## config.mk

```make
export PLATFORM = ihp-sg13g2
export DESIGN_NAME = syn_fifo_flags
export DESIGN_NICKNAME = d
export VERILOG_FILES = /design/src/rtl/syn_fifo_pkg.sv /design/src/rtl/syn_fifo_mem.sv /design/src/rtl/syn_fifo_flags.sv
export SDC_FILE = /design/constraint.sdc
export NUM_CORES = 1
export LEC_CHECK = 0
export BUFFER_PORTS_ARGS = -buffer_cell sg13g2_buf_2
export CORE_MARGIN = 25
export CORE_UTILIZATION = 58
export CTS_BUF_LIST = sg13g2_buf_16
export CTS_CLUSTER_SIZE = 6
export DETAILED_ROUTE_END_ITERATION = 8
export PLACE_DENSITY = 0.82
export SETUP_SLACK_MARGIN = 0.3
export SLEW_MARGIN = 0
export SYNTH_ARGS = -nofsm -noshare
export SYNTH_HDL_FRONTEND = slang
export SYNTH_SLANG_ARGS = --single-unit
```

## constraint.sdc

```tcl
create_clock -name clk -period 1.9 [get_ports clk]
set_input_delay 0.19 -clock clk [delete_from_list [all_inputs] [get_ports clk]]
set_output_delay 0.19 -clock clk [all_outputs]
set_load 0.02 [all_outputs]
```

## src/rtl/syn_fifo_pkg.sv

```systemverilog
// rtl/syn_fifo_pkg.sv - default constants and read-mode type for the synchronous FIFO
package syn_fifo_pkg;

  localparam int DEF_DATA_WIDTH = 8;
  localparam int DEF_DEPTH      = 16;
  localparam int DEF_AE_LEVEL   = 2;

  typedef enum logic {
    RD_REG  = 1'b0,
    RD_FWFT = 1'b1
  } rd_mode_e;

  function automatic bit is_pow2(input int n);
    return (n > 0) && ((n & (n - 1)) == 0);
  endfunction

endpackage

```

## src/rtl/syn_fifo_mem.sv

```systemverilog
// rtl/syn_fifo_mem.sv - FIFO storage array, one write port and one asynchronous read port
module syn_fifo_mem
  import syn_fifo_pkg::*;
#(
  parameter int DATA_WIDTH = DEF_DATA_WIDTH,
  parameter int DEPTH      = DEF_DEPTH,
  parameter int AW         = $clog2(DEPTH)
) (
  input  logic                  clk,
  input  logic                  we,
  input  logic [AW-1:0]         waddr,
  input  logic [DATA_WIDTH-1:0] wdata,
  input  logic [AW-1:0]         raddr,
  output logic [DATA_WIDTH-1:0] rdata
);

  logic [DATA_WIDTH-1:0] mem [DEPTH];

  always_ff @(posedge clk) begin
    if (we) mem[waddr] <= wdata;
  end

  assign rdata = mem[raddr];

endmodule

```

## src/rtl/syn_fifo_flags.sv

```systemverilog
// rtl/syn_fifo_flags.sv - synchronous FIFO pointers, status flags, sticky errors and read port
module syn_fifo_flags
  import syn_fifo_pkg::*;
#(
  parameter int DATA_WIDTH = DEF_DATA_WIDTH,
  parameter int DEPTH      = DEF_DEPTH,
  parameter int FWFT       = 0,
  parameter int AF_LEVEL   = DEPTH - 2,
  parameter int AE_LEVEL   = DEF_AE_LEVEL
) (
  input  logic                    clk,
  input  logic                    rst_n,
  input  logic                    flush,
  input  logic                    clr_err,
  input  logic                    w_en,
  input  logic [DATA_WIDTH-1:0]   data_in,
  input  logic                    r_en,
  output logic [DATA_WIDTH-1:0]   data_out,
  output logic                    full,
  output logic                    empty,
  output logic                    almost_full,
  output logic                    almost_empty,
  output logic [$clog2(DEPTH):0]  count,
  output logic                    overflow,
  output logic                    underflow
);

  localparam int AW = $clog2(DEPTH);
  localparam int PW = AW + 1;
  localparam rd_mode_e RD_MODE = (FWFT != 0) ? RD_FWFT : RD_REG;

  if (!is_pow2(DEPTH) || DEPTH < 4) begin : g_bad_depth
    $error("syn_fifo_flags: DEPTH must be a power of two >= 4");
  end
  if (DATA_WIDTH < 1) begin : g_bad_width
    $error("syn_fifo_flags: DATA_WIDTH must be >= 1");
  end
  if (AF_LEVEL < 1 || AF_LEVEL > DEPTH - 1) begin : g_bad_af
    $error("syn_fifo_flags: AF_LEVEL out of range 1..DEPTH-1");
  end
  if (AE_LEVEL < 1 || AE_LEVEL > DEPTH - 1) begin : g_bad_ae
    $error("syn_fifo_flags: AE_LEVEL out of range 1..DEPTH-1");
  end

  logic [PW-1:0]         w_ptr, r_ptr;
  logic                  wr_acc, rd_acc;
  logic [DATA_WIDTH-1:0] head;

  // Pointer MSB is the wrap bit: equal indices mean empty or full depending on it.
  assign empty        = (w_ptr == r_ptr);
  assign full         = (w_ptr[AW-1:0] == r_ptr[AW-1:0]) && (w_ptr[AW] != r_ptr[AW]);
  assign count        = w_ptr - r_ptr;
  assign almost_full  = (count >= PW'(AF_LEVEL));
  assign almost_empty = (count <= PW'(AE_LEVEL));

  assign wr_acc = w_en && !full && !flush;
  assign rd_acc = r_en && !empty && !flush;

  always_ff @(posedge clk or negedge rst_n) begin
    if (!rst_n) begin
      w_ptr     <= '0;
      r_ptr     <= '0;
      overflow  <= 1'b0;
      underflow <= 1'b0;
    end else if (flush) begin
      w_ptr     <= '0;
      r_ptr     <= '0;
      overflow  <= 1'b0;
      underflow <= 1'b0;
    end else begin
      if (wr_acc) w_ptr <= w_ptr + PW'(1);
      if (rd_acc) r_ptr <= r_ptr + PW'(1);
      overflow  <= (overflow  && !clr_err) || (w_en && full);
      underflow <= (underflow && !clr_err) || (r_en && empty);
    end
  end

  syn_fifo_mem #(
    .DATA_WIDTH (DATA_WIDTH),
    .DEPTH      (DEPTH),
    .AW         (AW)
  ) u_mem (
    .clk   (clk),
    .we    (wr_acc),
    .waddr (w_ptr[AW-1:0]),
    .wdata (data_in),
    .raddr (r_ptr[AW-1:0]),
    .rdata (head)
  );

  if (RD_MODE == RD_REG) begin : g_rd_reg
    logic [DATA_WIDTH-1:0] dout_q;
    always_ff @(posedge clk or negedge rst_n) begin
      if (!rst_n)      dout_q <= '0;
      else if (rd_acc) dout_q <= head;
    end
    assign data_out = dout_q;
  end else begin : g_rd_fwft
    // Shadow of the last visible head so the output holds steady once empty.
    logic [DATA_WIDTH-1:0] dout_q;
    always_ff @(posedge clk or negedge rst_n) begin
      if (!rst_n)      dout_q <= '0;
      else if (!empty) dout_q <= head;
    end
    assign data_out = empty ? dout_q : head;
  end

endmodule

```

## ihp-sg13g2_excerpts/config.mk

```make
# From ihp-sg13g2/config.mk (excerpt)
# The design's config.mk overrides what is set with ?=.
export DONT_USE_CELLS += \
sg13g2_lgcp_1 \
sg13g2_sighold \
sg13g2_slgcp_1 \
sg13g2_dfrbp_2
export IO_PLACER_V ?= Metal2
export IO_PLACER_H ?= Metal3
export CORE_MARGIN ?= 17.5
export PLACE_DENSITY ?= 0.65
export MIN_ROUTING_LAYER    ?= Metal2
export MAX_ROUTING_LAYER    ?= Metal5
```

## ihp-sg13g2_excerpts/tech.lef

```lef
# From ihp-sg13g2/lef/sg13g2_tech.lef (excerpt)
LAYER Metal1
  TYPE ROUTING ;
  DIRECTION HORIZONTAL ;
  PITCH 0.42 ;
  WIDTH 0.16 ;
END Metal1
LAYER Metal2
  TYPE ROUTING ;
  DIRECTION VERTICAL ;
  PITCH 0.48 ;
  WIDTH 0.20 ;
END Metal2
LAYER Metal3
  TYPE ROUTING ;
  DIRECTION HORIZONTAL ;
  PITCH 0.42 ;
  WIDTH 0.20 ;
END Metal3
LAYER Metal4
  TYPE ROUTING ;
  DIRECTION VERTICAL ;
  PITCH 0.48 ;
  WIDTH 0.20 ;
END Metal4
LAYER Metal5
  TYPE ROUTING ;
  DIRECTION HORIZONTAL ;
  PITCH 0.42 ;
  WIDTH 0.20 ;
END Metal5
# From ihp-sg13g2/lef/sg13g2_stdcell.lef (excerpt)
SITE CoreSite
  CLASS CORE ;
  SIZE 0.48 BY 3.78 ;
END CoreSite
```

## ihp-sg13g2_excerpts/setRC.tcl

```tcl
# From ihp-sg13g2/setRC.tcl (excerpt)
# Resistance in kohm and capacitance in pF, per um of wire. Final timing uses extracted values instead.
set_layer_rc -layer Metal2 -resistance 2.53519E-03 -capacitance 1.69121E-04
set_layer_rc -layer Metal3 -resistance 1.54329E-03 -capacitance 1.82832E-04
set_layer_rc -layer Metal4 -resistance 6.31424E-04 -capacitance 1.66454E-04
set_layer_rc -layer Metal5 -resistance 6.84051E-04 -capacitance 8.57431E-05
set_wire_rc -signal -resistance 2.07259E-03 -capacitance 1.73072E-04
set_wire_rc -clock -resistance 2.48603E-03 -capacitance 1.44812E-04
```

## ihp-sg13g2_excerpts/cells.lib

```liberty
/* An excerpt, not the whole library; the values are those that the flow read. Cells: for some kinds
   of gate, the type with the most total area after synthesis of run 1. Some cells of the worst
   setup path after layout of run 1 are included. Delay tables are given for some arcs of that path,
   cut to the rows and columns near its slews and loads. Of an arc's conditions, only those that set
   its delay on the path are kept. Other cells, attributes and tables are omitted. */
/* ihp-sg13g2/lib/sg13g2_stdcell_typ_1p20V_25C.lib */
library (sg13g2_stdcell_typ_1p20V_25C) {
  delay_model : table_lookup;
  capacitive_load_unit (1,pf);
  leakage_power_unit : "1pW";
  time_unit : "1ns";
  voltage_unit : "1V";
  input_threshold_pct_fall : 50;
  input_threshold_pct_rise : 50;
  nom_temperature : 25;
  nom_voltage : 1.2;
  output_threshold_pct_fall : 50;
  output_threshold_pct_rise : 50;
  slew_lower_threshold_pct_fall : 20;
  slew_lower_threshold_pct_rise : 20;
  slew_upper_threshold_pct_fall : 80;
  slew_upper_threshold_pct_rise : 80;
  operating_conditions (sg13g2_stdcell_typ_1p20V_25C) {
    process : 1;
    temperature : 25;
    voltage : 1.2;
  }
  lu_table_template (TIMING_DELAY_7x7ds1) {
    variable_1 : input_net_transition;
    variable_2 : total_output_net_capacitance;
  }
  cell (sg13g2_and4_1) {
    area : 14.5152;
    pin (X) {
      direction : "output";
      function : "(A*B*C*D)";
      timing () {
        related_pin : "A";
        timing_sense : positive_unate;
        timing_type : combinational;
        cell_fall (TIMING_DELAY_7x7ds1) {
          index_1 ("0.0186, 0.0966, 0.174, 0.3294");
          index_2 ("0.001, 0.0234");
          values ( \
            "0.0635453, 0.120534", \
            "0.0992837, 0.157571", \
            "0.12202, 0.182192", \
            "0.154092, 0.218794" \
          );
        }
      }
    }
    pin (A) {
      direction : "input";
      capacitance : 0.00236977;
    }
    pin (B) {
      direction : "input";
      capacitance : 0.00249579;
    }
    pin (C) {
      direction : "input";
      capacitance : 0.00249119;
    }
    pin (D) {
      direction : "input";
      capacitance : 0.00249915;
    }
  }
  cell (sg13g2_buf_1) {
    area : 7.2576;
    cell_leakage_power : 110.317;
    pin (X) {
      direction : "output";
      function : "A";
    }
    pin (A) {
      direction : "input";
      capacitance : 0.00226339;
    }
  }
  cell (sg13g2_buf_4) {
    area : 14.5152;
    pin (X) {
      direction : "output";
      function : "A";
      timing () {
        related_pin : "A";
        timing_sense : positive_unate;
        timing_type : combinational;
        cell_rise (TIMING_DELAY_7x7ds1) {
          index_1 ("0.174, 0.3294");
          index_2 ("0.001, 0.0936");
          values ( \
            "0.142069, 0.221334", \
            "0.186016, 0.270647" \
          );
        }
      }
    }
    pin (A) {
      direction : "input";
      capacitance : 0.00370215;
    }
  }
  cell (sg13g2_dfrbpq_1) {
    area : 48.9888;
    cell_leakage_power : 510.516;
    pin (Q) {
      direction : "output";
      function : "IQ";
    }
    pin (CLK) {
      direction : "input";
      capacitance : 0.00276968;
    }
    pin (D) {
      direction : "input";
      capacitance : 0.00141962;
    }
    pin (RESET_B) {
      direction : "input";
      capacitance : 0.00508666;
    }
    ff (IQ,IQN) {
      clear : "RESET_B'";
      clocked_on : "CLK";
      next_state : "D";
    }
  }
  cell (sg13g2_dfrbpq_2) {
    area : 50.8032;
    pin (Q) {
      direction : "output";
      function : "IQ";
      timing () {
        related_pin : "CLK";
        timing_sense : non_unate;
        timing_type : rising_edge;
        cell_fall (TIMING_DELAY_7x7ds1) {
          index_1 ("0.0186, 0.0966");
          index_2 ("0.001, 0.0468");
          values ( \
            "0.166796, 0.229169", \
            "0.204373, 0.266674" \
          );
        }
      }
    }
    pin (CLK) {
      direction : "input";
      capacitance : 0.00277906;
    }
    pin (D) {
      direction : "input";
      capacitance : 0.00142328;
    }
    pin (RESET_B) {
      direction : "input";
      capacitance : 0.00513072;
    }
    ff (IQ,IQN) {
      clear : "RESET_B'";
      clocked_on : "CLK";
      next_state : "D";
    }
  }
  cell (sg13g2_mux2_1) {
    area : 18.144;
    cell_leakage_power : 246.339;
    pin (X) {
      direction : "output";
      function : "(!S*A0)+(S*A1)";
    }
    pin (A0) {
      direction : "input";
      capacitance : 0.00278055;
    }
    pin (A1) {
      direction : "input";
      capacitance : 0.00288461;
    }
    pin (S) {
      direction : "input";
      capacitance : 0.00505031;
    }
  }
  cell (sg13g2_nor2_1) {
    area : 7.2576;
    cell_leakage_power : 82.9235;
    pin (Y) {
      direction : "output";
      function : "!(A+B)";
    }
    pin (A) {
      direction : "input";
      capacitance : 0.00304068;
    }
    pin (B) {
      direction : "input";
      capacitance : 0.00291906;
    }
  }
  cell (sg13g2_nor4_1) {
    area : 10.8864;
    pin (Y) {
      direction : "output";
      function : "!(A+B+C+D)";
      timing () {
        related_pin : "C";
        timing_sense : negative_unate;
        timing_type : combinational;
        cell_rise (TIMING_DELAY_7x7ds1) {
          index_1 ("0.0966, 0.174, 0.3294");
          index_2 ("0.001, 0.0234");
          values ( \
            "0.121566, 0.390387", \
            "0.138547, 0.414868", \
            "0.163263, 0.464243" \
          );
        }
      }
    }
    pin (A) {
      direction : "input";
      capacitance : 0.00298675;
    }
    pin (B) {
      direction : "input";
      capacitance : 0.003003;
    }
    pin (C) {
      direction : "input";
      capacitance : 0.00297233;
    }
    pin (D) {
      direction : "input";
      capacitance : 0.00283259;
    }
  }
  cell (sg13g2_xnor2_1) {
    area : 14.5152;
    pin (Y) {
      direction : "output";
      function : "!(A^B)";
      timing () {
        related_pin : "A";
        timing_sense : positive_unate;
        timing_type : combinational;
        when : "B";
        cell_fall (TIMING_DELAY_7x7ds1) {
          index_1 ("0.0186, 0.0966");
          index_2 ("0.001, 0.0234, 0.039");
          values ( \
            "0.071193, 0.16795, 0.232227", \
            "0.106734, 0.203694, 0.26812" \
          );
        }
      }
    }
    pin (A) {
      direction : "input";
      capacitance : 0.00562179;
    }
    pin (B) {
      direction : "input";
      capacitance : 0.00508831;
    }
  }
}
```

---- Yosys cells after proc, flatten, opt, wreduce, memory -nomap -nowiden ----
Memory sizes are Yosys's and may differ from the RTL's. A register that Yosys moved wholly into a read port is not among the register bits.
Index checks and enable logic that the tools add are counted.
cells by class
  $add $sub $neg .......................... 3
  magnitude comparators ................... 2
  eq/ne operators ......................... 3
  mux-type cells .......................... 8
  reduce and logical (&&, ||, !) cells .... 18
operators with widths
  cell                                                                                 number
  5-bit 2-to-1 mux                                                                     4
  5-bit by 1-bit adder with 5-bit output, second input constant                        2
  1-bit logical AND                                                                    9
  5-bit equality test                                                                  1
  5-bit by 4-bit greater-or-equal comparator with 1-bit output, second input constant  1
  5-bit by 2-bit <= comparator with 1-bit output, second input constant                1
  1-bit logical NOT                                                                    5
  5-bit subtractor                                                                     1
  4-bit equality test                                                                  1
  1-bit 2-to-1 mux                                                                     4
  2-bit nonzero test                                                                   2
  1-bit logical OR                                                                     2
  1-bit inequality test                                                                1
storage, ports and cells
  flip-flop bits (word level) ............. 12
  memory bits (writable) .................. 128
  output and inout port bits .............. 19
  memories ................................ 1
memories
  memory     depth  bits a word  rd ports  clocked after memory_dff  wr ports  line                RTL
  u_mem.mem  16     8            1         1                         1         syn_fifo_mem.sv:17  logic [DATA_WIDTH-1:0] mem [DEPTH];

---- Longest topological paths before layout ----
Gate-level depths: netlist of run 1.
  depth after elaboration ................. 7
  mapped depth ............................ 9
  depth with buffers taken out ............ 6

---- Cells and area by module ----
From an unflattened synthesis of run 1, not the netlist that was laid out.
unflattened totals
  cell total of the unflattened synthesis .. 522
  area, all modules ....................... 13111.9 µm²
modules (own cells, without submodules)
  module          instances  cells an instance  area each (µm²)
  syn_fifo_mem    1          386                10922.1
  syn_fifo_flags  1          136                2189.8

---- Worst setup path after synthesis of run 1 ----
OpenSTA, ideal clock, no wires.
  path kind ............................... register to output
  from .................................... reg r_ptr[0]
  to ...................................... out almost_empty
  arrival ................................. 1.197 ns
  required time ........................... 1.710 ns
  slack ................................... 0.513 ns
  stages on the path, launching flop included .. 8
  cell sequence ........................... dfrbpq_1 > buf_1 > buf_2 > buf_1 > nor2_1 > a221oi_1 > o21ai_1 > nor3_1
between the ends
  cells in the longest elaborated chain, start to end .. 2
RTL lines
  what                                            line                  RTL
  from (decl)                                     syn_fifo_flags.sv:45  logic [PW-1:0] w_ptr, r_ptr;
  from (signal assigned)                          syn_fifo_flags.sv:72  if (rd_acc) r_ptr <= r_ptr + PW'(1);
  5-bit subtractor                                syn_fifo_flags.sv:52  assign count = w_ptr - r_ptr;
  5-bit by 2-bit <= comparator with 1-bit output  syn_fifo_flags.sv:54  assign almost_empty = (count <= PW'(AE_LEVEL));
  to (decl)                                       syn_fifo_flags.sv:22  output logic almost_empty,
Every way passes these cells.

---- Worst setup path in the final report of run 1 ----
  from .................................... reg w_ptr[3]
  to ...................................... mem u_mem.mem[9][0] (netlist bit)
between the ends
  cells in the longest elaborated chain, start to end .. 7
RTL lines
  what                                    line                  RTL
  from (decl)                             syn_fifo_flags.sv:45
  from (signal assigned)                  syn_fifo_flags.sv:71  if (wr_acc) w_ptr <= w_ptr + PW'(1);
  4-bit equality test                     syn_fifo_flags.sv:51  assign full = (w_ptr[AW-1:0] == r_ptr[AW-1:0]) && (w_ptr[AW] != r_ptr[AW]);
  1-bit logical AND                       syn_fifo_flags.sv:51
  1-bit logical NOT                       syn_fifo_flags.sv:56  assign wr_acc = w_en && !full && !flush;
  1-bit logical AND (2 in series)         syn_fifo_flags.sv:56
  1-bit 2-to-1 mux                        syn_fifo_mem.sv:20    if (we) mem[waddr] <= wdata;
  1-bit 2-to-1 mux (not written as such)  syn_fifo_mem.sv:20
  to (decl)                               syn_fifo_mem.sv:17
Several ways; a longest one is shown, not always the timed one.

---- Cells and area after synthesis of run 1, for the excerpt's cell types ----
cells by type
  cell type                      number  area (µm²)
  dfrbpq_1                       148     7250.3
  mux2_1                         139     2522.0
  buf_1                          32      232.2
  nor2_1                         23      166.9
  xnor2_1                        9       130.6
  buf_4                          7       101.6
  nor4_1                         7       76.2
  and4_1                         1       14.5
  types not in the excerpt (23)  168     2548.7
  all cells                      534     13043.2

---- Worst setup path after layout of run 1, arc by arc ----
With extracted wires. A load is pins plus wire; the timer also models wire resistance, so a delay can differ from the table's value at that load.
start of the path
  path kind ............................... register to register
  clock arrival at the launching flip-flop .. 0.2864 ns
arc by arc
  cell type  pins      edges         wire delay to the input (ns)  input transition (ns)  fanout  load capacitance (pF)  cell delay (ns)
  dfrbpq_2   CLK to Q  rise to fall  0.0000                        0.0214                 6       0.0373                 0.2169
  xnor2_1    A to Y    fall to fall  0.0012                        0.0699                 4       0.0226                 0.1875
  and4_1     A to X    fall to fall  0.0006                        0.1487                 2       0.0121                 0.1441
  nand2_2    B to Y    fall to rise  0.0002                        0.0504                 4       0.0292                 0.0794
  inv_4      A to Y    rise to fall  0.0005                        0.1030                 8       0.0442                 0.0729
  buf_1      A to X    fall to fall  0.0005                        0.0555                 4       0.0302                 0.1392
  nor4_1     C to Y    fall to rise  0.0001                        0.0993                 1       0.0094                 0.2231
  buf_4      A to X    rise to rise  0.0002                        0.2158                 8       0.0793                 0.2199
  mux2_1     S to X    rise to fall  0.0033                        0.0989                 1       0.0071                 0.1905
at the end point
  arrival ................................. 1.7664 ns
  required time ........................... 2.0611 ns
  slack ................................... 0.2948 ns

==> results of run 1 <==
==> repair_timing <==
item                                   in CTS  in global routing
setup buffers                               4                 21
resized for setup                          21                 37
setup endpoints to repair                  91                125
pin swaps                                   3                 14
endpoints found under the hold margin       0                  0
cloned                                      0                  0
==> final cells by class <==
cell class | instances | area share
tie cells | 128 | 0.05502
clock inverters | 12 | 0.003869
inverters | 11 | 0.003976
repair buffers | 110 | 0.06265
clock buffers | 49 | 0.1316
flip-flops and latches | 148 | 0.4299
multi-input cells | 318 | 0.3130
==> synthesized netlist by cell type, types with 4 or more instances <==
master    number  area share
nand2_1       15      0.0083
inv_1         10      0.0042
buf_8          4      0.0072
buf_2         13      0.0090
or3_1          6      0.0058
nor3_1         4      0.0028
nand3_1       17       0.012
dfrbpq_1     148        0.56
nor2_1        23       0.013
a21oi_1       13      0.0090
nor4_1         7      0.0058
nor2b_1        6      0.0042
xnor2_1        9       0.010
a22oi_1       14       0.012
mux4_1        32       0.093
buf_4          7      0.0078
nand4_1        5      0.0042
o21ai_1       10      0.0070
buf_1         32       0.018
mux2_1       139        0.19
==> cell usage in the layout, fill, tap and decap left out, types with 5 or more instances in the layout <==
master    Yosys  routed
dfrbpq_1    148     144
mux2_1      139     139
tiehi         1     128
buf_1        32      55
buf_16        0      49
buf_2        13      39
mux4_1       32      32
inv_1        10      21
nor2_1       23      17
nand3_1      17      17
nand2_1      15      14
a22oi_1      14      14
a21oi_1      13      11
o21ai_1      10      10
xnor2_1       9       9
buf_8         4       8
buf_4         7       8
nor2_2        0       6
nand4_1       5       5
or3_1         6       5
==> routing by layer <==
| metal | track usage | vias to the layer above | share of wire | wire length, um |
|---|---|---|---|---|
| Metal1 | - | 2434 | - | - |
| Metal2 | 0.2328 | 2681 | 0.54 | 15910 |
| Metal3 | 0.1290 | 307 | 0.39 | 11520 |
| Metal4 | 0.002800 | 5 | 0.074 | 2195 |
| Metal5 | 0 | - | 0.00084 | 25 |
==> kinds of logic (layout without fill, tap and decap cells) <==
| family | Yosys count | in the layout | synth area share |
|---|---|---|---|
| XOR/XNOR | 10 | 10 | 0.01113 |
| flip-flops | 148 | 148 | 0.5559 |
| AO/OA/AOI/OAI | 42 | 42 | 0.03293 |
| buffers and inverters | 67 | 182 | 0.04688 |
| multiplexers | 171 | 171 | 0.2868 |
| AND/OR/NAND/NOR | 95 | 95 | 0.06580 |
| other | 1 | 128 | 0.0005564 |
==> stage by stage <==
stage	hold WS (ns)	cell area, um2
after floorplan	0.2870	13970
after global placement	0.3075	14100
after detailed placement	0.3100	14100
after CTS	0.09859	16490
after global routing	0.09580	16880
final	0.1144	16880
==> sequential cells by signal (all words and copies together) (netlist names) <==
name	count
u_mem.mem	128
data_out	8
r_ptr	5
w_ptr	5
overflow	1
underflow	1
==> path summary, 6_finish.rpt <==
kind / start / end
worst min-delay path: data_in[0] / u_mem.mem[6][0]
worst max-delay path: w_ptr[3] / u_mem.mem[9][0]
min in group asynchronous: rst_n / r_ptr[0]
worst min register to register: data_out[4] / data_out[4]
max in group asynchronous: rst_n / underflow
worst max register to register: w_ptr[3] / u_mem.mem[9][0]
==> power groups by stage <==
stage / logic, W / clock network (W) / registers [W]
2_1_floorplan: 0.000713 / 0 / 0.00471
3_3_place_gp: 0.000982 / 0 / 0.00470
3_5_place_dp: 0.00100 / 0 / 0.00471
4_1_cts: 0.00102 / 0.00509 / 0.00469
5_1_grt: 0.00118 / 0.00528 / 0.00471
6_report: 0.00112 / 0.00514 / 0.00470
==> reports/qor.yml, run 1 <==
timing.reg2reg.worst_path_depth: 8
clkSlewWorstSetupHoldPaths_ns: 0.02
timing.critical_path.max_delay_family: "simple AND/OR/NAND/NOR gates"
design.core.area_mm2: 0.02201
fanout_violations: 1
number_of_nets_at_the_end_of_the_flow: 780
ctsRootBufferMaster: "buf_16"
area_of_the_multi_input_gates_mm2: 0.005284
worst-path-stages: 8
pwr-share-seq: 0.429
post-route-util: 0.7672
max_stage_delay_ns: 0.22
final_max_slew_viols: 0
rsz0062_at_grt: "true"
remaining_drc_errors: 0
cellPowerDensity_mw_per_mm2: 649.0
clock_power_share: 0.469
route.detailed.vias_per_inst: 6.994
vdd_drop_max_mv: 12.51
run_status: "finished with violations"
power.leakage_nw: 485.8
first_global_vias: 5213
antenna_violations_before_repair: 0
route.vias.total: 5427
place.port_buffers: 32
crit_slowest_cell: "dfrbpq_2"
globalRouteTotalUtil: 0.08818
critical_path_arrival_ns: 1.77
cts_sinks: 148
post_route_cells_drive_above_1_share: 0.1701
violations: "fanout limit"
tritoncts.num_buffers: 49
post-layout-total-power_w: 0.01096
final.setup.worst_slack_ns: 0.2947
power.share.combinational: 0.102
critPathCaptureType: "register"
final_min_period_over_clock_period: 0.8449
syn-mean-instance-area_um2: 24.43
netlist_instances: 534
netlist_area_before_placement_mm2: 0.01304
finalHoldViolations: 0
cp_num_buf_inv: 3
hold_path.class: "in2reg"
ctsLongestPathBuffers: 3
number_of_antenna_repair_diodes: 0
fp.dieArea_mm2: 0.03999
synth.ff_latch_count: 148
yosysUniqueCellTypes: 31
ff_latch_area_mm2: 0.007258
finalSetupTns_ns: 0
cts_tree: "built"
holdBufCountCts: 0
worstPathCellList: "xnor2_1 > and4_1 > nand2_2 > inv_4 > buf_1 > nor4_1 > buf_4 > mux2_1"
grt_start_max_net_pins: 17
power_switching_share: 0.1840
slew_headroom: 0.8553
yosys_warnings: 1
largest_clock_skew_in_the_final_design_ns: 0.008684
gp_congestion: 0.5023
gr-total-overflow: 0
total_switching_power_w: 0.002016
dp_worst_setup_slack_ns: 0.1118
num_rows: 39
highest_net_fanout_along_the_worst_path: 8
final_cells: 776
fmax_ghz: 0.6230
clk_latency_ns: 0.29
chipWidth_um: 200.0
worstHoldPathCells: 2
ios: 33
filler_instances: 735
wire_length_of_the_first_global_routing_pass_um: 39170
power_report.internal_total_w: 0.008941
yosys_most_used_dff: "dfrbpq_1"
htree_num_levels: 5
worst-slew-pin-transition_ns: 0.3629
detailedPlacementHpwl_um: 17500
post-route-min-period_ns: 1.605
cap_violations: 0
dr.pass1.iters: 5
drt_first_iter_violations: 443
setup_viol: 0
wl_um: 29650
routedWlPerCell_um: 38.21
r2r_setup_slack_ns: 0.29
worst_setup_path_start_kind: "register"
syn2layout_area_growth_pct: 29.43
critPathKind: "reg2reg"
chipHeight_um: 200.0
initial_core_util: 0.5927
taps: 0
post_placement_cell_count: 690
synth-seq-area-share: 0.5559
final_antenna_net_count: 0
cp.required_ns: 2.06
Note: power is estimated with default switching activity, not from simulation.
==> run 2: changes to the inputs <==
CORE_UTILIZATION = 55   (was 58)
PLACE_DENSITY = 0.81   (was 0.82)
clock period = 1.3 ns   (was 1.9 ns; I/O delays follow)
==> run 2 against run 1 <==
Net effect: the flow finishes with violations (fanout limit, setup timing); die area increased by 4.1%; sequential power grew 46%; clock-buffer cell count did not move; core utilization up 2.1 points; sequential share of layout area down 3.2 points; clock skew is 0.0024 ns lower; critical path depth is 1 lower.
==> reports/qor.yml, run 2 (synthesized netlist as in run 1, its figures left out) <==
post-route-min-period_ns: 1.774
rsz0062_at_grt: "true"  # unchanged
worst-slew-pin-transition_ns: 0.2699  # was 0.3629 ns
crit_slowest_cell: "a21oi_1"  # was dfrbpq_2
post_route_cells_drive_above_1_share: 0.2292  # was 0.1701
initial_core_util: 0.5634  # was 0.5927
cts_tree: "built"  # unchanged
critPathKind: "reg2out"  # was reg2reg
cellPowerDensity_mw_per_mm2: 894.9  # was 649.0 mW/mm2
routed_length_on_metal2_um: 17410  # was 15910 um
most_frequent_cp_cell: "a21oi_1"
most-common-layout-cells: "dfrbpq_1, mux2_1, tiehi, buf_1, buf_16"  # unchanged
area_of_the_multi_input_gates_mm2: 0.005352  # was 0.005284 mm2
final_min_period_over_clock_period: 1.364
vdd_drop_max_mv: 12.85  # was 12.51 mV
metal3RoutedLength_um: 13520  # was 11520 um
chipWidth_um: 204  # was 200.0 um
detailedPlacementHpwl_um: 17900  # was 17500 um
taps: 0  # unchanged
chipHeight_um: 204  # was 200.0 um
place.port_buffers: 32  # unchanged
grt_start_max_net_pins: 17  # unchanged
routed.top_layer: "Metal5"  # unchanged
remaining_drc_errors: 0  # unchanged
finish.instance_area_mm2: 0.01824  # was 0.01688 mm2
filler_instances: 680  # was 735
number_of_flip_flops_under_the_largest_register_name: 128  # unchanged
run_status: "finished with violations"  # unchanged
drt_first_iter_violations: 697  # was 443
wire_length_of_the_first_global_routing_pass_um: 46280  # was 39170 um
final.setup.worst_slack_ns: -0.4737  # was 0.2947 ns
ff_latch_area_mm2: 0.007258  # unchanged
first_global_vias: 5786  # was 5213
setup_viol: 156  # was 0
slew_headroom: 0.8924  # was 0.8553
route.vias.total: 5965  # was 5427
final_antenna_net_count: 0  # unchanged
fmax_ghz: 0.5638
syn2layout_area_growth_pct: 39.82  # was 29.43%
antenna_violations_before_repair: 0  # unchanged
cap_violations: 0  # unchanged
routedWlPerCell_um: 41.80  # was 38.21 um
number_of_antenna_repair_diodes: 0  # unchanged
fin_worst_hold_slack_ns: 0.06111  # was 0.1144 ns
number_of_nets_at_the_end_of_the_flow: 846  # was 780
clk_latency_ns: 0.29  # about the same
cts_sinks: 148  # unchanged
ctsLongestPathBuffers: 3  # unchanged
max_stage_delay_ns: 0.26  # was 0.22 ns
timing.critical_path.max_delay_family: "simple AND/OR/NAND/NOR gates"  # unchanged
hold_path.class: "in2reg"  # unchanged
holdBufCountCts: 0  # unchanged
route.detailed.vias_per_inst: 7.084  # was 6.994
critical_path_arrival_ns: 1.64  # was 1.77 ns
power.leakage_nw: 519.3  # was 485.8 nW
dp_worst_setup_slack_ns: -0.2975  # was 0.1118 ns
ios: 33  # unchanged
clkSlewWorstSetupHoldPaths_ns: 0.02  # about the same
worst_setup_path_start_kind: "register"  # unchanged
max_flop_register: "u_mem.mem"  # unchanged
final_max_slew_viols: 0  # unchanged
gp_congestion: 0.4978  # was 0.5023
dpl_cell_area_mm2: 0.01470  # was 0.01410 mm2
highest_net_fanout_along_the_worst_path: 5  # was 8
htree_num_levels: 5  # unchanged
layout.cells.most_common: "dfrbpq_1"  # unchanged
ctsRootBufferMaster: "buf_16"  # unchanged
critPathCaptureType: "primary output"  # was register
finalHoldViolations: 0  # unchanged
metal4_wirelength_um: 4197  # was 2195 um
violations: "fanout limit, setup timing"  # was fanout limit
globalRouteTotalUtil: 0.1005  # was 0.08818
design.core.area_mm2: 0.02315  # was 0.02201 mm2
cp_num_buf_inv: 2  # was 3
gr-total-overflow: 0  # unchanged
post-route-util: 0.7878  # was 0.7672
tritoncts.num_buffers: 49  # unchanged
dr.pass1.iters: 6  # was 5
fp.dieArea_mm2: 0.04162  # was 0.03999 mm2
wl_um: 35190  # was 29650 um
cp.required_ns: 1.17  # was 2.06 ns
largest_clock_skew_in_the_final_design_ns: 0.006334  # was 0.008684 ns
worstPathCellList: "buf_2 > nor2b_1 > a21oi_1 > a21oi_1 > nor3_1 > or3_1 > buf_8"  # was xnor2_1 > and4_1 > nand2_2 > inv_4 > buf_1 > nor4_1 > buf_4 > mux2_1
fanout_violations: 1  # unchanged
post-layout-total-power_w: 0.01632  # was 0.01096 W
num_rows: 40  # was 39
## run 2: layout make-up
cell class / instances / share of cell area
clock buffers: 49 / 0.1219
inverters: 11 / 0.003880
flip-flops and latches: 148 / 0.3979
clock inverters: 12 / 0.003581
multi-input cells: 318 / 0.2935
repair buffers: 176 / 0.1283
tie cells: 128 / 0.05094
## run 2: worst paths after layout
check / start / to / slack, ns / cells after the start
setup / recovery: r_ptr[1] / almost_full / -0.47 / 7
hold / removal: data_in[7] / u_mem.mem[15][7] / 0.06 / 2
setup reg to reg: w_ptr[0] / u_mem.mem[4][6] / -0.40 / 11
hold reg to reg: u_mem.mem[4][5] / u_mem.mem[4][5] / 0.31 / 1
max in group asynchronous: rst_n / underflow / 0.88 / 2
min in group asynchronous: rst_n / w_ptr[2] / 0.10 / 1
## run 2: timing repair
action,4_1_cts,5_1_grt
endpoints found under the setup margin,157,157
setup buffers,26,15
pin swaps,29,18
resized for setup,102,34
## run 2: where the power goes
group	internal, W	switching [W]
clock	0.00548	0.00207
sequential	0.00669	0.000177
combinational	0.00105	0.000858
total	0.0132	0.00310
## run 2: per-layer routing
metal	GRT usage	vias to the layer above
Metal5	0	-
Metal4	0.01150	16
Metal3	0.1411	445
Metal2	0.2643	2928
Metal1	-	2576
## run 2: metrics by stage
stage / TNS, ns / std cells
global route: -53.59 / 842
CTS: -7.503 / 827
finish: -46.94 / 842
global placement: -6.670 / 740
detailed placement: -9.957 / 740
floorplan: -0.3972 / 661
==> run 3: changes to the inputs <==
==> constraint.sdc (replaced) <==
create_clock -name clk -period 1.51 [get_ports clk]
set_input_delay 0.2265 -clock clk [delete_from_list [all_inputs] [get_ports clk]]
set_output_delay 0.2265 -clock clk [all_outputs]
set_load 0.02 [all_outputs]
==> run 3 against run 2 <==
Net effect: the run still ends with fanout limit, setup timing unresolved; clock skew up 0.012 ns; global-route usage down 0.36 points; sequential power down 14%; total power down 14%; sequential share of layout area up 0.93 points; worst setup slack better by 0.20 ns; critical path depth up 2; critical endpoint unchanged; largest power group unchanged; highest routed layer unchanged.
==> reports/qor.yml, run 3 (synthesized netlist as in run 1, its figures left out) <==
area_of_the_multi_input_gates_mm2: 0.005352  # unchanged
num_rows: 40  # unchanged
gp_congestion: 0.5017  # was 0.4978
slew_headroom: 0.8678  # was 0.8924
power.leakage_nw: 538.5  # was 519.3 nW
rsz0062_at_grt: "true"  # unchanged
detailedPlacementHpwl_um: 17120  # was 17900 um
post-route-min-period_ns: 1.782
antenna_violations_before_repair: 0  # unchanged
fin_worst_hold_slack_ns: 0.1735  # was 0.06111 ns
htree_num_levels: 5  # unchanged
drt_first_iter_violations: 645  # was 697
cts_sinks: 148  # unchanged
fmax_ghz: 0.5610
fanout_violations: 1  # unchanged
gr-total-overflow: 0  # unchanged
cp.required_ns: 1.28  # was 1.17 ns
most-common-layout-cells: "dfrbpq_1, mux2_1, tiehi, buf_1, buf_16"  # unchanged
post-layout-total-power_w: 0.01402  # was 0.01632 W
critical_path_arrival_ns: 1.56  # was 1.64 ns
first_global_vias: 5591  # was 5786
ff_latch_area_mm2: 0.007258  # unchanged
cts_tree: "built"  # unchanged
timing.critical_path.max_delay_family: "buffers and inverters"  # was simple AND/OR/NAND/NOR gates
fp.dieArea_mm2: 0.04162  # unchanged
violations: "fanout limit, setup timing"  # unchanged
dpl_cell_area_mm2: 0.01429  # was 0.01470 mm2
filler_instances: 679  # was 680
ios: 33  # unchanged
worst-slew-pin-transition_ns: 0.3316  # was 0.2699 ns
setup_viol: 131  # was 156
grt_start_max_net_pins: 17  # unchanged
clk_latency_ns: 0.29  # about the same
number_of_nets_at_the_end_of_the_flow: 823  # was 846
highest_net_fanout_along_the_worst_path: 5  # unchanged
wire_length_of_the_first_global_routing_pass_um: 45220  # was 46280 um
vdd_drop_max_mv: 13.20  # was 12.85 mV
chipWidth_um: 204  # unchanged
tritoncts.num_buffers: 49  # unchanged
route.vias.total: 6001  # was 5965
cp_num_buf_inv: 5  # was 2
cap_violations: 0  # unchanged
largest_clock_skew_in_the_final_design_ns: 0.01860  # was 0.006334 ns
post_route_cells_drive_above_1_share: 0.2137  # was 0.2292
holdBufCountCts: 0  # unchanged
hold_path.class: "in2reg"  # unchanged
worstPathCellList: "buf_8 > buf_1 > inv_2 > o21ai_1 > a22oi_1 > buf_1 > a21oi_2 > or3_1 > buf_8"  # was buf_2 > nor2b_1 > a21oi_1 > a21oi_1 > nor3_1 > or3_1 > buf_8
globalRouteTotalUtil: 0.09685  # was 0.1005
final_min_period_over_clock_period: 1.180
max_stage_delay_ns: 0.19  # was 0.26 ns
critPathKind: "reg2out"  # unchanged
chipHeight_um: 204  # unchanged
final_antenna_net_count: 0  # unchanged
finalHoldViolations: 0  # unchanged
worst_setup_path_start_kind: "register"  # unchanged
remaining_drc_errors: 0  # unchanged
crit_slowest_cell: "dfrbpq_2"  # was a21oi_1
syn2layout_area_growth_pct: 36.64  # was 39.82%
number_of_antenna_repair_diodes: 0  # unchanged
route.detailed.vias_per_inst: 7.327  # was 7.084
finalSetupTns_ns: -14.26  # was -46.94 ns
layout.cells.most_common: "dfrbpq_1"  # unchanged
wl_um: 35560  # was 35190 um
design.core.area_mm2: 0.02315  # unchanged
taps: 0  # unchanged
final_max_slew_viols: 0  # unchanged
routedWlPerCell_um: 43.42  # was 41.80 um
final.setup.worst_slack_ns: -0.2725  # was -0.4737 ns
number_of_flip_flops_under_the_largest_register_name: 128  # unchanged
place.port_buffers: 32  # unchanged
max_flop_register: "u_mem.mem"  # unchanged
initial_core_util: 0.5634  # unchanged
finish.instance_area_mm2: 0.01782  # was 0.01824 mm2
ctsRootBufferMaster: "buf_16"  # unchanged
dr.pass1.iters: 5  # was 6
clkSlewWorstSetupHoldPaths_ns: 0.02  # about the same
cellPowerDensity_mw_per_mm2: 786.7  # was 894.9 mW/mm2
critPathCaptureType: "primary output"  # unchanged
run_status: "finished with violations"  # unchanged
ctsLongestPathBuffers: 3  # unchanged
post-route-util: 0.7698  # was 0.7878
[run 3: cell types whose count changed in the layout (fill, tap and decap cells not counted), moves of 2 or more]
cell	delta
buf_1	-3
buf_16	-3
buf_2	-10
buf_8	-7
nor2b_1	-2
nor2b_2	+2
or3_1	-3
or3_2	+3
[run 3: tightest hold or removal path, delay by kind of cell]
kind | cells | cell delay (ns)
buffers and inverters | 1 | 0.10
AND/OR/NAND/NOR | 1 | 0.04
AO/OA/AOI/OAI | 1 | 0.07
[run 3: metrics by stage]
step           cells  setup WS [ns]
3_3_place_gp     707       -0.03524
5_1_grt          819        -0.3683
2_1_floorplan    661         0.1931
6_report         819        -0.2725
3_5_place_dp     707       -0.04190
4_1_cts          793       -0.07708
[run 3: path summary, 6_finish.rpt]
path / from / endpoint / slack [ns] / depth (start not counted)
max in group asynchronous: rst_n / data_out[0] / 0.95 / 2
hold reg to reg: u_mem.mem[3][7] / u_mem.mem[3][7] / 0.31 / 1
setup / recovery: r_ptr[1] / almost_full / -0.27 / 9
min in group asynchronous: rst_n / r_ptr[2] / 0.18 / 1
hold / removal: r_en / underflow / 0.17 / 3
setup reg to reg: w_ptr[0] / u_mem.mem[7][7] / -0.23 / 10
[run 3: what timing repair did]
| action | CTS | global route |
|---|---|---|
| endpoints found under the setup margin | 147 | 155 |
| pin swaps | 23 | 31 |
| setup buffers | 25 | 26 |
| resized for setup | 89 | 46 |
[run 3: power breakdown]
group | switching (W) | internal (W)
clock network | 0.00183 | 0.00472
logic | 0.000727 | 0.000831
registers | 0.000154 | 0.00576
[run 3: per-layer routing]
layer,routed length [um],part of all wire,track usage
Metal5,24,0.00067,0
Metal4,4884,0.14,0.01202
Metal3,13070,0.37,0.1301
Metal2,17580,0.49,0.2614
[run 3: final cells by class]
class                   count  share of cell area
tie cells                 128             0.05212
clock inverters            12            0.003665
multi-input cells         318              0.3003
inverters                  11            0.003868
repair buffers            153              0.1081
clock buffers              49              0.1247
flip-flops and latches    148              0.4072
